**src/rtl/ibex_insn_encoder.sv**
```systemverilog
// RV32I field-level instruction encoder with an output FIFO, feeding the decoder harness.
// Illegal requests are stored as an all-zero word tagged illegal and counted.
module ibex_insn_encoder #(
   parameter int unsigned DEPTH = 4,
   parameter int unsigned CNT_W = 16
) (
   input  logic             clk_i,
   input  logic             rst_ni,
   input  logic             flush_i,
   input  logic             req_valid_i,
   output logic             req_ready_o,
   input  logic [2:0]       req_class_i,
   input  logic [3:0]       req_op_i,
   input  logic [1:0]       req_size_i,
   input  logic             req_unsigned_i,
   input  logic [4:0]       req_rd_i,
   input  logic [4:0]       req_rs1_i,
   input  logic [4:0]       req_rs2_i,
   input  logic [19:0]      req_imm_i,
   output logic             insn_valid_o,
   input  logic             insn_ready_i,
   output logic [31:0]      insn_o,
   output logic             insn_illegal_o,
   output logic [CNT_W-1:0] emit_cnt_o,
   output logic [CNT_W-1:0] illegal_cnt_o
);

   localparam int unsigned PtrW = (DEPTH > 1) ? $clog2(DEPTH) : 1;
   localparam int unsigned OccW = $clog2(DEPTH + 1);
   localparam logic [OccW-1:0] FullCnt = OccW'(DEPTH);

   logic [2:0]  funct3;
   logic [6:0]  funct7;
   logic        op_ok;
   logic        is_shift;
   logic        illegal;
   logic [11:0] i_imm;
   logic [31:0] enc_word;

   always_comb begin
      funct3   = 3'b000;
      funct7   = 7'b0000000;
      op_ok    = 1'b1;
      is_shift = 1'b0;
      unique case (req_op_i)
         4'd0: funct3 = 3'b000;
         4'd1: begin funct3 = 3'b000; funct7 = 7'b0100000; end
         4'd2: funct3 = 3'b100;
         4'd3: funct3 = 3'b110;
         4'd4: funct3 = 3'b111;
         4'd5: begin funct3 = 3'b101; funct7 = 7'b0100000; is_shift = 1'b1; end
         4'd6: begin funct3 = 3'b101; is_shift = 1'b1; end
         4'd7: begin funct3 = 3'b001; is_shift = 1'b1; end
         4'd8: funct3 = 3'b010;
         4'd9: funct3 = 3'b011;
         default: op_ok = 1'b0;
      endcase
   end

   // Immediate shifts carry funct7 in imm[11:5] and the shift amount in imm[4:0].
   assign i_imm = is_shift ? {funct7, req_imm_i[4:0]} : req_imm_i[11:0];

   always_comb begin
      illegal  = 1'b0;
      enc_word = 32'h0000_0000;
      unique case (req_class_i)
         3'd0: begin
            illegal  = !op_ok;
            enc_word = {funct7, req_rs2_i, req_rs1_i, funct3, req_rd_i, 7'b0110011};
         end
         3'd1: begin
            illegal  = !op_ok || (req_op_i == 4'd1);
            enc_word = {i_imm, req_rs1_i, funct3, req_rd_i, 7'b0010011};
         end
         3'd2: begin
            illegal  = (req_size_i == 2'd3) || ((req_size_i == 2'd2) && req_unsigned_i);
            enc_word = {req_imm_i[11:0], req_rs1_i, req_unsigned_i, req_size_i, req_rd_i,
                        7'b0000011};
         end
         3'd3: begin
            illegal  = (req_size_i == 2'd3);
            enc_word = {req_imm_i[11:5], req_rs2_i, req_rs1_i, 1'b0, req_size_i,
                        req_imm_i[4:0], 7'b0100011};
         end
         3'd4: enc_word = {req_imm_i, req_rd_i, 7'b0110111};
         default: illegal = 1'b1;
      endcase
      if (illegal) begin
         enc_word = 32'h0000_0000;
      end
   end

   logic [31:0]      mem_q [DEPTH];
   logic [DEPTH-1:0] ill_q;
   logic [PtrW-1:0]  wptr_q, rptr_q;
   logic [OccW-1:0]  count_q;
   logic [CNT_W-1:0] emit_q, ill_cnt_q;
   logic             push, pop;

   assign req_ready_o    = (count_q != FullCnt) && !flush_i;
   assign insn_valid_o   = (count_q != '0);
   assign push           = req_valid_i && req_ready_o;
   assign pop            = insn_valid_o && insn_ready_i && !flush_i;
   assign insn_o         = insn_valid_o ? mem_q[rptr_q] : 32'h0000_0000;
   assign insn_illegal_o = insn_valid_o & ill_q[rptr_q];
   assign emit_cnt_o     = emit_q;
   assign illegal_cnt_o  = ill_cnt_q;

   // Storage needs no reset: stale entries are never visible while count is zero.
   always_ff @(posedge clk_i) begin
      if (push) begin
         mem_q[wptr_q] <= enc_word;
      end
   end

   always_ff @(posedge clk_i or negedge rst_ni) begin
      if (!rst_ni) begin
         ill_q     <= '0;
         wptr_q    <= '0;
         rptr_q    <= '0;
         count_q   <= '0;
         emit_q    <= '0;
         ill_cnt_q <= '0;
      end else begin
         if (flush_i) begin
            wptr_q  <= '0;
            rptr_q  <= '0;
            count_q <= '0;
         end else begin
            if (push) begin
               ill_q[wptr_q] <= illegal;
               wptr_q        <= wptr_q + PtrW'(1);
            end
            if (pop) begin
               rptr_q <= rptr_q + PtrW'(1);
            end
            if (push && !pop) begin
               count_q <= count_q + OccW'(1);
            end else if (pop && !push) begin
               count_q <= count_q - OccW'(1);
            end
         end
         if (pop) begin
            emit_q <= emit_q + CNT_W'(1);
         end
         if (push && illegal && !(&ill_cnt_q)) begin
            ill_cnt_q <= ill_cnt_q + CNT_W'(1);
         end
      end
   end

endmodule

```
**config.mk**
```make
export PLATFORM = asap7
export DESIGN_NAME = ibex_insn_encoder
export DESIGN_NICKNAME = d
export VERILOG_FILES = /design/src/rtl/ibex_insn_encoder.sv
export SDC_FILE = /design/constraint.sdc
export NUM_CORES = 1
export LEC_CHECK = 0
export CORE_MARGIN = 1
export CORE_UTILIZATION = 45
export CORNER = WC
export DETAILED_ROUTE_END_ITERATION = 12
export DONT_BUFFER_PORTS = 1
export PLACE_DENSITY = 0.61
export SYNTH_ARGS = -nofsm -noshare
export SYNTH_HDL_FRONTEND = slang
export SYNTH_SLANG_ARGS = --single-unit
```
**constraint.sdc**
```tcl
# times in ps, capacitances in fF
create_clock -name clk_i -period 533 [get_ports clk_i]
set_input_delay 26.65 -clock clk_i [delete_from_list [all_inputs] [get_ports clk_i]]
set_output_delay 26.65 -clock clk_i [all_outputs]
set_load 5 [all_outputs]
```
==> results.md, run 1 <==
- Worst min path class: input pin to flop
- Register area share after synthesis: 0.422
- Pwr/cell area: 7980 nW/um2
- Max_cap viols: 0
- Die area: 333 um2
- Ant diodes: 0
- Synth async-reset ratio: 0.270
- Clock buffer depth: 2
- Max VDD drop: 3.84 mV
- Die H: 18.2 um
- Synth Cell Area: 119 um2
- Initial drt markers: 133
- Share of layout cells above drive strength 1: 0.373
- Largest net degree at the start of global routing: 53
- Setup TNS: 0 ps
- CP endpoint: mem_q[3][16]$_DFFE_PP_
- Clock Skews: 8.79 ps
- IO Port Bufs: 0
- WL per Instance: 2.13 um
- Fin crit period: 523 ps
- Clock Pin Slew Worst Setup and Hold Paths: 26 ps
- Clk sink count: 159
- Max Fclk: 1910 MHz
- Mean Syn Cell Area: 0.129 um2
- Root Buffer: BUFx4
- Count leader, synth: DFFHQNx1
- Worst setup SP type: flop
- Area contributors post-synth: DFFHQNx1 28%, DFFASRHQNx1 14%, OA21x2 8.3%, NAND2x1 8.0%, OA211x2 6.2%
- Area Growth Syn to Fin: 13.1%
- Fillers: 1,368
- WL M2: 996 um
- CP Class: flop to flop
- Required @ worst endpoint: 636 ps
- Reg2Reg Capture Point: mem_q[3][16]$_DFFE_PP_
- Initial Util: 0.460
- Yosys top cell area share: 0.285
- Num CTS Buffers: 17
- DRC violations left: 0
- Vias post-DR: 8,203
- RSZ-0062 raised after global routing: false
- Final setup vio count: 0
- Cells after Synth: 919
- Placeable Area: 258 um2
- HPWL after DPL: 1690 um
- # H-tree levels: 4
- Drt first pass iters: 4
- Critical path origin: count_q[0]$_DFFE_PN0P_
- Vias per cell: 7.07
- Routed Antenna Nets: 0
- Post-route insts no fill: 1,161
- Part of the cycle the worst path needs: 0.982
- Hold path start: req_unsigned_i
- Reg2reg start: count_q[0]$_DFFE_PN0P_
- CTS tree: done
- Lkg Pwr: 1540 nW
- Distinct cells, synth: 33
- Reg2reg setup slack: 10 ps
- M4 Wirelength: 222 um
- Total track usage: 0.0886
- Critical path peak fanout: 33
- Slew Viols, Final: 0
- Top cell type by total area after synthesis: DFFHQNx1
- Ports: 117
- Synth top cells by count: 116 x DFFHQNx1, 109 x NAND2x1, 107 x INVx1
- Arr. time, crit path: 626 ps
- Top FF cell, synth: DFFHQNx1
- RePlAce Congestion: 0.539
- WL M3: 1170 um
- GR Overflow Total: 0
- Cell count after placement: 1,044
- Ys Warns: 1
- Final Hold Vio Count: 0
- Reg2Reg Depth: 8
- #FFs+latches synth: 159
- Post-Route WL: 2470 um
- Std cell rows: 59
- First-pass GRT wire length: 3840 um
- Die Width: 18.2 um
- Core Util, Final: 0.520
- Post-CTS setup buffers: 0
- Nets@finish: 1,080
- Status: completed
- Number of global-route vias before repair: 7,430
- Worst slew margin: 0.356
- CP endpoint kind: flop
- Clk Latency, worst-skew pair: 125 ps
- Worst-margin pin slew: 206 ps
-- logic make-up (layout without fill, tap and decap cells) --
kind of cell    Yosys count  after routing  synth area share
other cells               2             45          0.000737
simple gates            283            283             0.214
xor+xnor                 25             25            0.0346
buf+inv                 174            255            0.0830
compound gates          275            275             0.244
fa+ha+maj                 1              1           0.00111
flops                   159            159             0.422
-- sequential cells by signal, summed over array words and instances, names as in the netlist --
register       cells
mem_q            116
ill_q              4
rptr_q             2
illegal_cnt_o     16
wptr_q             2
emit_cnt_o        16
count_q            3
-- layout by cell type (no fill, tap or decap), types with 3 or more instances in the layout --
cell / count
TIEHIx1: 43
BUFx10: 17
INVx3: 4
AO32x1: 19
BUFx2: 103
XNOR2x2: 16
NAND2x1: 109
XNOR2x1: 7
AND4x1: 3
AOI21x1: 7
BUFx24: 4
NOR2x1: 53
AND3x1: 21
DFFASRHQNx1: 43
OR4x1: 8
OR2x2: 31
BUFx3: 5
OA211x2: 63
OAI21x1: 16
OR5x1: 4
INVx1: 106
AO21x1: 65
AO22x1: 5
AND2x2: 29
OA21x2: 97
OR3x1: 21
DFFHQNx1: 116
BUFx6f: 6
-- worst max-delay path, stage by stage, from the launching register on --
cell,delay (ps)
DFFASRHQNx1,111
BUFx2,60
NAND2x1,30
OA211x2,63
AND3x1,58
BUFx6f,60
OR2x2,48
OA21x2,31
BUFx2,27
-- metal layers --
metal / track usage / part of all wire / vias to the layer above
M1: - / - / 3226
M2: 0.208 / 0.40 / 4503
M3: 0.171 / 0.47 / 387
M4: 0.0311 / 0.090 / 87
M5: 0.0242 / 0.034 / 0
M6: 0 / 0 / 0
M7: 0 / 0 / -
-- area by class of cell --
class                      instances  area [um2]  share of cell area
tap                              118        3.44              0.0256
timing repair buffer             116        9.20              0.0685
multi-input combinational        584        58.6               0.437
sequential                       159        50.1               0.373
clock inverter                     8       0.729             0.00543
clock buffer                      24        5.47              0.0407
tie                               45        1.97              0.0147
inverter                         107        4.69              0.0350
-- through the flow --
step / total power [mW] / setup WS (ps) / instance area, um2 / hold slack [ps]
floorplan: 0.749 / 40.9 / 121 / -1.60
finish: 1.07 / 9.54 / 134 / 2.96
CTS: 1.08 / 3.79 / 134 / 1.27
global placement: 0.773 / 30.6 / 122 / -0.283
detailed placement: 0.775 / 26.2 / 122 / -0.302
global route: 1.11 / 0.507 / 134 / 0.0327
-- worst min-delay path by stage --
stage / to / slack (ps) / cells after the start
floorplan: count_q[0]$_DFFE_PN0P_ / -2 / 0
global placement: illegal_cnt_o[10]$_DFFE_PN0P_ / -0.3 / 0
detailed placement: illegal_cnt_o[10]$_DFFE_PN0P_ / -0.3 / 0
CTS: mem_q[1][24]$_DFFE_PP_ / 1 / 4
global route: mem_q[1][12]$_DFFE_PP_ / 0.03 / 4
finish: mem_q[2][14]$_DFFE_PP_ / 3 / 5
-- repair_timing --
| action | CTS | global route |
|---|---|---|
| setup endpoints to repair | 31 | 23 |
| endpoints found under the hold margin | 169 | 1 |
| hold buffers | 84 | 1 |
-- report_power, final --
part | switching, mW | internal (mW) | leakage, nW
combinational | 0.144 | 0.173 | 949
clock | 0.112 | 0.178 | 127
sequential | 0.0563 | 0.408 | 460
total | 0.312 | 0.759 | 1540
No activity file was read; power rests on OpenSTA's default activity.
==> inputs of run 2 (changes only) <==
- CORE_ASPECT_RATIO: default -> 1.4
- clock period: 533 -> 510 ps (I/O delays scaled with it)
==> results.md, run 2 (synthesis gave the netlist of run 1 again) <==
- Clock buffer depth: 2 (unchanged)
- Vias per cell: 6.86 (was 7.07)
- Reg2reg start: emit_cnt_o[5]$_DFFE_PN0P_ (was count_q[0]$_DFFE_PN0P_)
- Clk Latency, worst-skew pair: 126 ps (was 125 ps)
- Clock Pin Slew Worst Setup and Hold Paths: 26 ps (about the same)
- Commonest non-fill, non-tap cell in the layout: BUFx2 (was DFFHQNx1)
- Reg2Reg Capture Point: emit_cnt_o[15]$_DFFE_PN0P_ (was mem_q[3][16]$_DFFE_PP_)
- Switching pwr: 0.326 mW (was 0.312 mW)
- Drt first pass iters: 4 (unchanged)
- Part of the cycle the worst path needs: 0.966 (was 0.982)
- Root Buffer: BUFx4 (unchanged)
- Cell count after placement: 1,071 (was 1,044)
- WL per Instance: 2.10 um (was 2.13 um)
- CTS tree: done (unchanged)
- Most flop-heavy register: mem_q (unchanged)
- Std cell rows: 70 (was 59)
- Lkg Pwr: 1580 nW (was 1540 nW)
- Area Growth Syn to Fin: 15.6% (was 13.1%)
- Net Sw Frac: 0.296 (was 0.291)
- HPWL after DPL: 1700 um (was 1690 um)
- Worst slew margin: 0.384 (was 0.356)
- Reg2reg setup slack: 17 ps (was 10 ps)
- CP Class: flop to flop (unchanged)
- Max VDD drop: 2.83 mV (was 3.84 mV)
- Hold path start: req_imm_i[1] (was req_unsigned_i)
- Clock group share of total power: 0.253 (was 0.270)
- Die H: 21.2 um (was 18.2 um)
- Setup TNS: 0 ps (unchanged)
- Internal Power: 0.774 mW (was 0.759 mW)
- Max_cap viols: 0 (unchanged)
- First-pass GRT wire length: 3970 um (was 3840 um)
- Hold Crit Depth: 4 (was 5)
- Worst min path class: input pin to flop (unchanged)
- Pre-CTS setup slack: 25.6 ps (was 26.2 ps)
- Die Width: 15.7 um (was 18.2 um)
- Clk sink count: 159 (unchanged)
- Reg2Reg Depth: 6 (was 8)
- Fin crit period: 493 ps (was 523 ps)
- Status: completed (unchanged)
- Nets@finish: 1,110 (was 1,080)
- IO Port Bufs: 0 (unchanged)
- Initial drt markers: 183 (was 133)
- Routed Antenna Nets: 0 (unchanged)
- Num CTS Buffers: 17 (unchanged)
- Hold worst-path end: mem_q[1][8]$_DFFE_PP_ (was mem_q[2][14]$_DFFE_PP_)
- Critical path origin: emit_cnt_o[5]$_DFFE_PN0P_ (was count_q[0]$_DFFE_PN0P_)
- Placeable Area: 258 um2 (about the same)
- GR Overflow Total: 0 (unchanged)
- Pwr/cell area: 8030 nW/um2 (was 7980 nW/um2)
- Most frequent cells in the layout: 131 x BUFx2, 116 x DFFHQNx1, 109 x NAND2x1, 107 x INVx1, 97 x OA21x2 (was 116 x DFFHQNx1, 109 x NAND2x1, 106 x INVx1, 103 x BUFx2, 97 x OA21x2)
- Die area: 334 um2 (was 333 um2)
- Post-route insts no fill: 1,213 (was 1,161)
- RSZ-0062 raised after global routing: false (unchanged)
- Critical path peak fanout: 3 (was 33)
- Vias post-DR: 8,327 (was 8,203)
- Logic pwr share: 0.306 (was 0.296)
- DRC violations left: 0 (unchanged)
- Worst setup SP type: flop (unchanged)
- RePlAce Congestion: 0.589 (was 0.539)
- Final Hold Vio Count: 0 (unchanged)
- Ant diodes: 0 (unchanged)
- Core Util, Final: 0.531 (was 0.520)
- CP endpoint kind: flop (unchanged)
- Ports: 117 (unchanged)
- Required @ worst endpoint: 597 ps (was 636 ps)
- Clock Skews: 8.80 ps (was 8.79 ps)
- # H-tree levels: 4 (unchanged)
- Largest net degree at the start of global routing: 53 (unchanged)
- Max Fclk: 2030 MHz (was 1910 MHz)
- Initial Util: 0.460 (about the same)
- Final setup vio count: 0 (unchanged)
- Arr. time, crit path: 580 ps (was 626 ps)
- Max FFs per register: 116 (unchanged)
- Slew Viols, Final: 0 (unchanged)
- Post-Route WL: 2550 um (was 2470 um)
- Sequential power share: 0.441 (was 0.434)
- Final WS setup: 17.4 ps (was 9.54 ps)
- Worst-margin pin slew: 197 ps (was 206 ps)
- Total track usage: 0.0939 (was 0.0886)
- Share of layout cells above drive strength 1: 0.390 (was 0.373)
- Number of global-route vias before repair: 7,929 (was 7,430)
==> run 2: cell types whose count changed in the layout (fill, tap and decap cells not counted), moves of 2 or more <==
| cell | delta |
|---|---|
| INVx5 | +2 |
| BUFx3 | -4 |
| BUFx24 | -2 |
| INVx6 | -2 |
| BUFx2 | +28 |
| BUFx6f | +5 |
==> run 2: metrics by stage <==
step	hold WS [ps]	total power [mW]	instance area (um2)
after floorplan	-2.75	0.782	121
after global placement	-1.29	0.808	123
after detailed placement	-1.27	0.810	123
after CTS	0.0101	1.11	137
after global routing	0.301	1.14	137
final	5.17	1.10	137
==> run 2: metal layers <==
layer | track usage | wire length [um]
M2 | 0.189 | 929
M3 | 0.198 | 1280
M4 | 0.0326 | 194
M5 | 0.0388 | 140
M7 | 0 | 0
M6 | 0 | 0
==> run 2: how the worst max path moves through the flow <==
| stage | to | slack, ps | depth (start not counted) |
|---|---|---|---|
| floorplan | illegal_cnt_o[5]$_DFFE_PN0P_ | 18 | 7 |
| global placement | emit_cnt_o[15]$_DFFE_PN0P_ | 31 | 6 |
| detailed placement | emit_cnt_o[15]$_DFFE_PN0P_ | 26 | 6 |
| CTS | insn_o[1] | 4 | 3 |
| global route | insn_o[5] | 0.9 | 5 |
| finish | emit_cnt_o[15]$_DFFE_PN0P_ | 17 | 6 |
==> run 2: what timing repair did <==
action | CTS | global route
endpoints found under the hold margin | 176 | 8
setup buffers | 2 | 0
cloned | 0 | 0
hold buffers | 105 | 3
setup endpoints to repair | 31 | 30
==> run 2: area by class of cell <==
class | count | area, um2
Fill cell | 1444 | 121
Multi-Input combinational cell | 584 | 58.6
Sequential cell | 159 | 50.1
Timing Repair Buffer | 146 | 11.9
Clock buffer | 23 | 4.80
Inverter | 107 | 4.68
Tap cell | 140 | 4.08
Tie cell | 45 | 1.97
Clock inverter | 9 | 1.04
==> run 2: critical path, stage by stage (launching register included) <==
cell and delay, ps:
DFFASRHQNx1 103, OR4x1 75, OR3x1 60, OR3x1 59, OR4x1 77, OR3x1 59
XNOR2x1 20
==> run 2: power by group through the flow <==
stage	Combinational (mW)	Sequential [mW]	Clock, mW
final	0.337	0.486	0.279
after global routing	0.357	0.492	0.290
after CTS	0.337	0.486	0.283
after detailed placement	0.315	0.495	0
after floorplan	0.291	0.492	0
after global placement	0.314	0.494	0
==> inputs of run 3 (changes only) <==
- CELL_PAD_IN_SITES_DETAIL_PLACEMENT: default -> 1
- CELL_PAD_IN_SITES_GLOBAL_PLACEMENT: default -> 1
- PLACE_DENSITY: 0.61 -> 0.74
==> results.md, run 3 (synthesis gave the netlist of run 1 again) <==
- Post-Route WL: 2760 um (was 2550 um)
- Kind of cell adding the most delay to the critical path: simple AND/OR/NAND/NOR gates (unchanged)
- Ant diodes: 0 (unchanged)
- Die area: 334 um2 (unchanged)
- Total track usage: 0.100 (was 0.0939)
- M4 Wirelength: 194 um (unchanged)
- First-pass GRT wire length: 4230 um (was 3970 um)
- Commonest non-fill, non-tap cell in the layout: BUFx2 (unchanged)
- Worst slew margin: 0.371 (was 0.384)
- Placeable Area: 258 um2 (unchanged)
- Fin crit period: 499 ps (was 493 ps)
- Status: completed (unchanged)
- Final Hold Vio Count: 0 (unchanged)
- Root Buffer: BUFx4 (unchanged)
- Max_cap viols: 0 (unchanged)
- Clk sink count: 159 (unchanged)
- Std cell rows: 70 (unchanged)
- Crit-path slowest cell: DFFASRHQNx1 (unchanged)
- Final setup vio count: 0 (unchanged)
- WL per Instance: 2.27 um (was 2.10 um)
- Routed Antenna Nets: 0 (unchanged)
- Clock buffer depth: 2 (unchanged)
- Arr. time, crit path: 589 ps (was 580 ps)
- Core Util, Final: 0.536 (was 0.531)
- CP endpoint kind: flop (unchanged)
- CP dominant cell by count: OR3x1 (unchanged)
- Register area: 50.1 um2 (unchanged)
- Total power: 1.15 mW (was 1.10 mW)
- Area Growth Syn to Fin: 16.6% (was 15.6%)
- Clk Latency, worst-skew pair: 128 ps (was 126 ps)
- Required @ worst endpoint: 600 ps (was 597 ps)
- HPWL after DPL: 1850 um (was 1700 um)
- Largest net degree at the start of global routing: 47 (was 53)
- Die Width: 15.7 um (unchanged)
- Multi-input logic area: 58.7 um2 (was 58.6 um2)
- Most flop-heavy register: mem_q (unchanged)
- Max incr delay on CP: 101 ps (was 103 ps)
- Vias per cell: 7.04 (was 6.86)
- GR Overflow Total: 0 (unchanged)
- Number of global-route vias before repair: 8,256 (was 7,929)
- Worst path bufs/invs: 0 (unchanged)
- Final WS setup: 10.7 ps (was 17.4 ps)
- Placed Area: 123 um2 (about the same)
- Vias post-DR: 8,572 (was 8,327)
- Worst min path class: input pin to flop (unchanged)
- Ports: 117 (unchanged)
- Pre-CTS setup slack: 14.9 ps (was 25.6 ps)
- CP Class: flop to flop (unchanged)
- WL M3: 1470 um (was 1280 um)
- Initial drt markers: 178 (was 183)
- IO Port Bufs: 0 (unchanged)
- Worst-margin pin slew: 201 ps (was 197 ps)
- Crit-path cells: OR4x1 -> OR3x1 -> OR3x1 -> OR4x1 -> OR3x1 -> XNOR2x1 (unchanged)
- Drt first pass iters: 4 (unchanged)
- Initial Util: 0.460 (unchanged)
- Clock Pin Slew Worst Setup and Hold Paths: 25 ps (was 26 ps)
- Num CTS Buffers: 17 (unchanged)
- Lkg Pwr: 1600 nW (was 1580 nW)
- DRC violations left: 0 (unchanged)
- Fillers: 1,794 (was 1,444)
- CTS tree: done (unchanged)
- Pwr/cell area: 8310 nW/um2 (was 8030 nW/um2)
- Clock Skews: 9.80 ps (was 8.80 ps)
- RSZ-0062 raised after global routing: false (unchanged)
- Part of the cycle the worst path needs: 0.979 (was 0.966)
- Cell area after layout: 138 um2 (was 137 um2)
- Worst setup SP type: flop (unchanged)
- WL M2: 982 um (was 929 um)
- Setup TNS: 0 ps (unchanged)
- Max Fclk: 2000 MHz (was 2030 MHz)
- Die H: 21.2 um (unchanged)
- RePlAce Congestion: 0.591 (was 0.589)
- Max VDD drop: 2.84 mV (was 2.83 mV)
- Critical path peak fanout: 3 (unchanged)
- Slew Viols, Final: 0 (unchanged)
- Most frequent cells in the layout: 130 x BUFx2, 116 x DFFHQNx1, 108 x NAND2x1, 106 x INVx1, 97 x OA21x2 (was 131 x BUFx2, 116 x DFFHQNx1, 109 x NAND2x1, 107 x INVx1, 97 x OA21x2)
- # H-tree levels: 4 (unchanged)
- Max FFs per register: 116 (unchanged)
- Nets@finish: 1,115 (was 1,110)
- Share of layout cells above drive strength 1: 0.394 (was 0.390)
-- run 3: cell types whose count changed in the layout (fill, tap and decap cells not counted), sizes merged --
cell and delta:
BUF +9, INV -4
-- run 3: report_power, final --
part | total [mW] | internal [mW] | switching, mW | leakage [nW]
Combinational | 0.339 | 0.183 | 0.155 | 1010
Sequential | 0.487 | 0.427 | 0.0597 | 460
Clock | 0.325 | 0.207 | 0.118 | 139
-- run 3: worst register-to-register path, stage delays in order (launching register included) --
cell and delay (ps):
DFFASRHQNx1 101, OR4x1 80, OR3x1 62, OR3x1 60, OR4x1 77, OR3x1 60
XNOR2x1 21
-- run 3: layer usage --
layer | track usage | part of all wire
M2 | 0.198 | 0.36
M3 | 0.221 | 0.53
M4 | 0.0325 | 0.070
M5 | 0.0340 | 0.042
M6 | 0 | 0
M7 | 0 | 0
-- run 3: area by class of cell --
cell class                 instances  share of cell area
multi-input combinational        584               0.424
timing repair buffer             151              0.0862
clock inverter                     5             0.00495
tie                               45              0.0142
clock buffer                      27              0.0450
tap                              140              0.0295
sequential                       159               0.362
inverter                         107              0.0339
-- run 3: path summary, 6_finish.rpt --
path | from | endpoint | slack [ps] | cells after the start
max | emit_cnt_o[5]$_DFFE_PN0P_ | emit_cnt_o[15]$_DFFE_PN0P_ | 11 | 6
min | req_op_i[0] | mem_q[0][13]$_DFFE_PP_ | 9 | 4
max reg2reg | emit_cnt_o[5]$_DFFE_PN0P_ | emit_cnt_o[15]$_DFFE_PN0P_ | 11 | 6
min reg2reg | ill_q[3]$_DFFE_PN0P_ | ill_q[3]$_DFFE_PN0P_ | 86 | 1
max in group asynchronous | rst_ni | ill_q[3]$_DFFE_PN0P_ | 437 | 6
min in group asynchronous | rst_ni | illegal_cnt_o[10]$_DFFE_PN0P_ | 12 | 6
-- run 3: metrics by stage --
| step | cells | hold WS [ps] |
|---|---|---|
| 6_report | 1218 | 8.98 |
| 4_1_cts | 1207 | 0.197 |
| 2_1_floorplan | 962 | -2.75 |
| 3_3_place_gp | 1077 | -1.35 |
| 3_5_place_dp | 1077 | -1.36 |
| 5_1_grt | 1218 | 0.973 |
-- run 3: what timing repair did --
item / in CTS / in global routing
endpoints found under the hold margin: 167 / 13
endpoints found under the setup margin: 31 / 65
hold buffers: 97 / 6
setup buffers: 1 / 5
pin swaps: 0 / 1
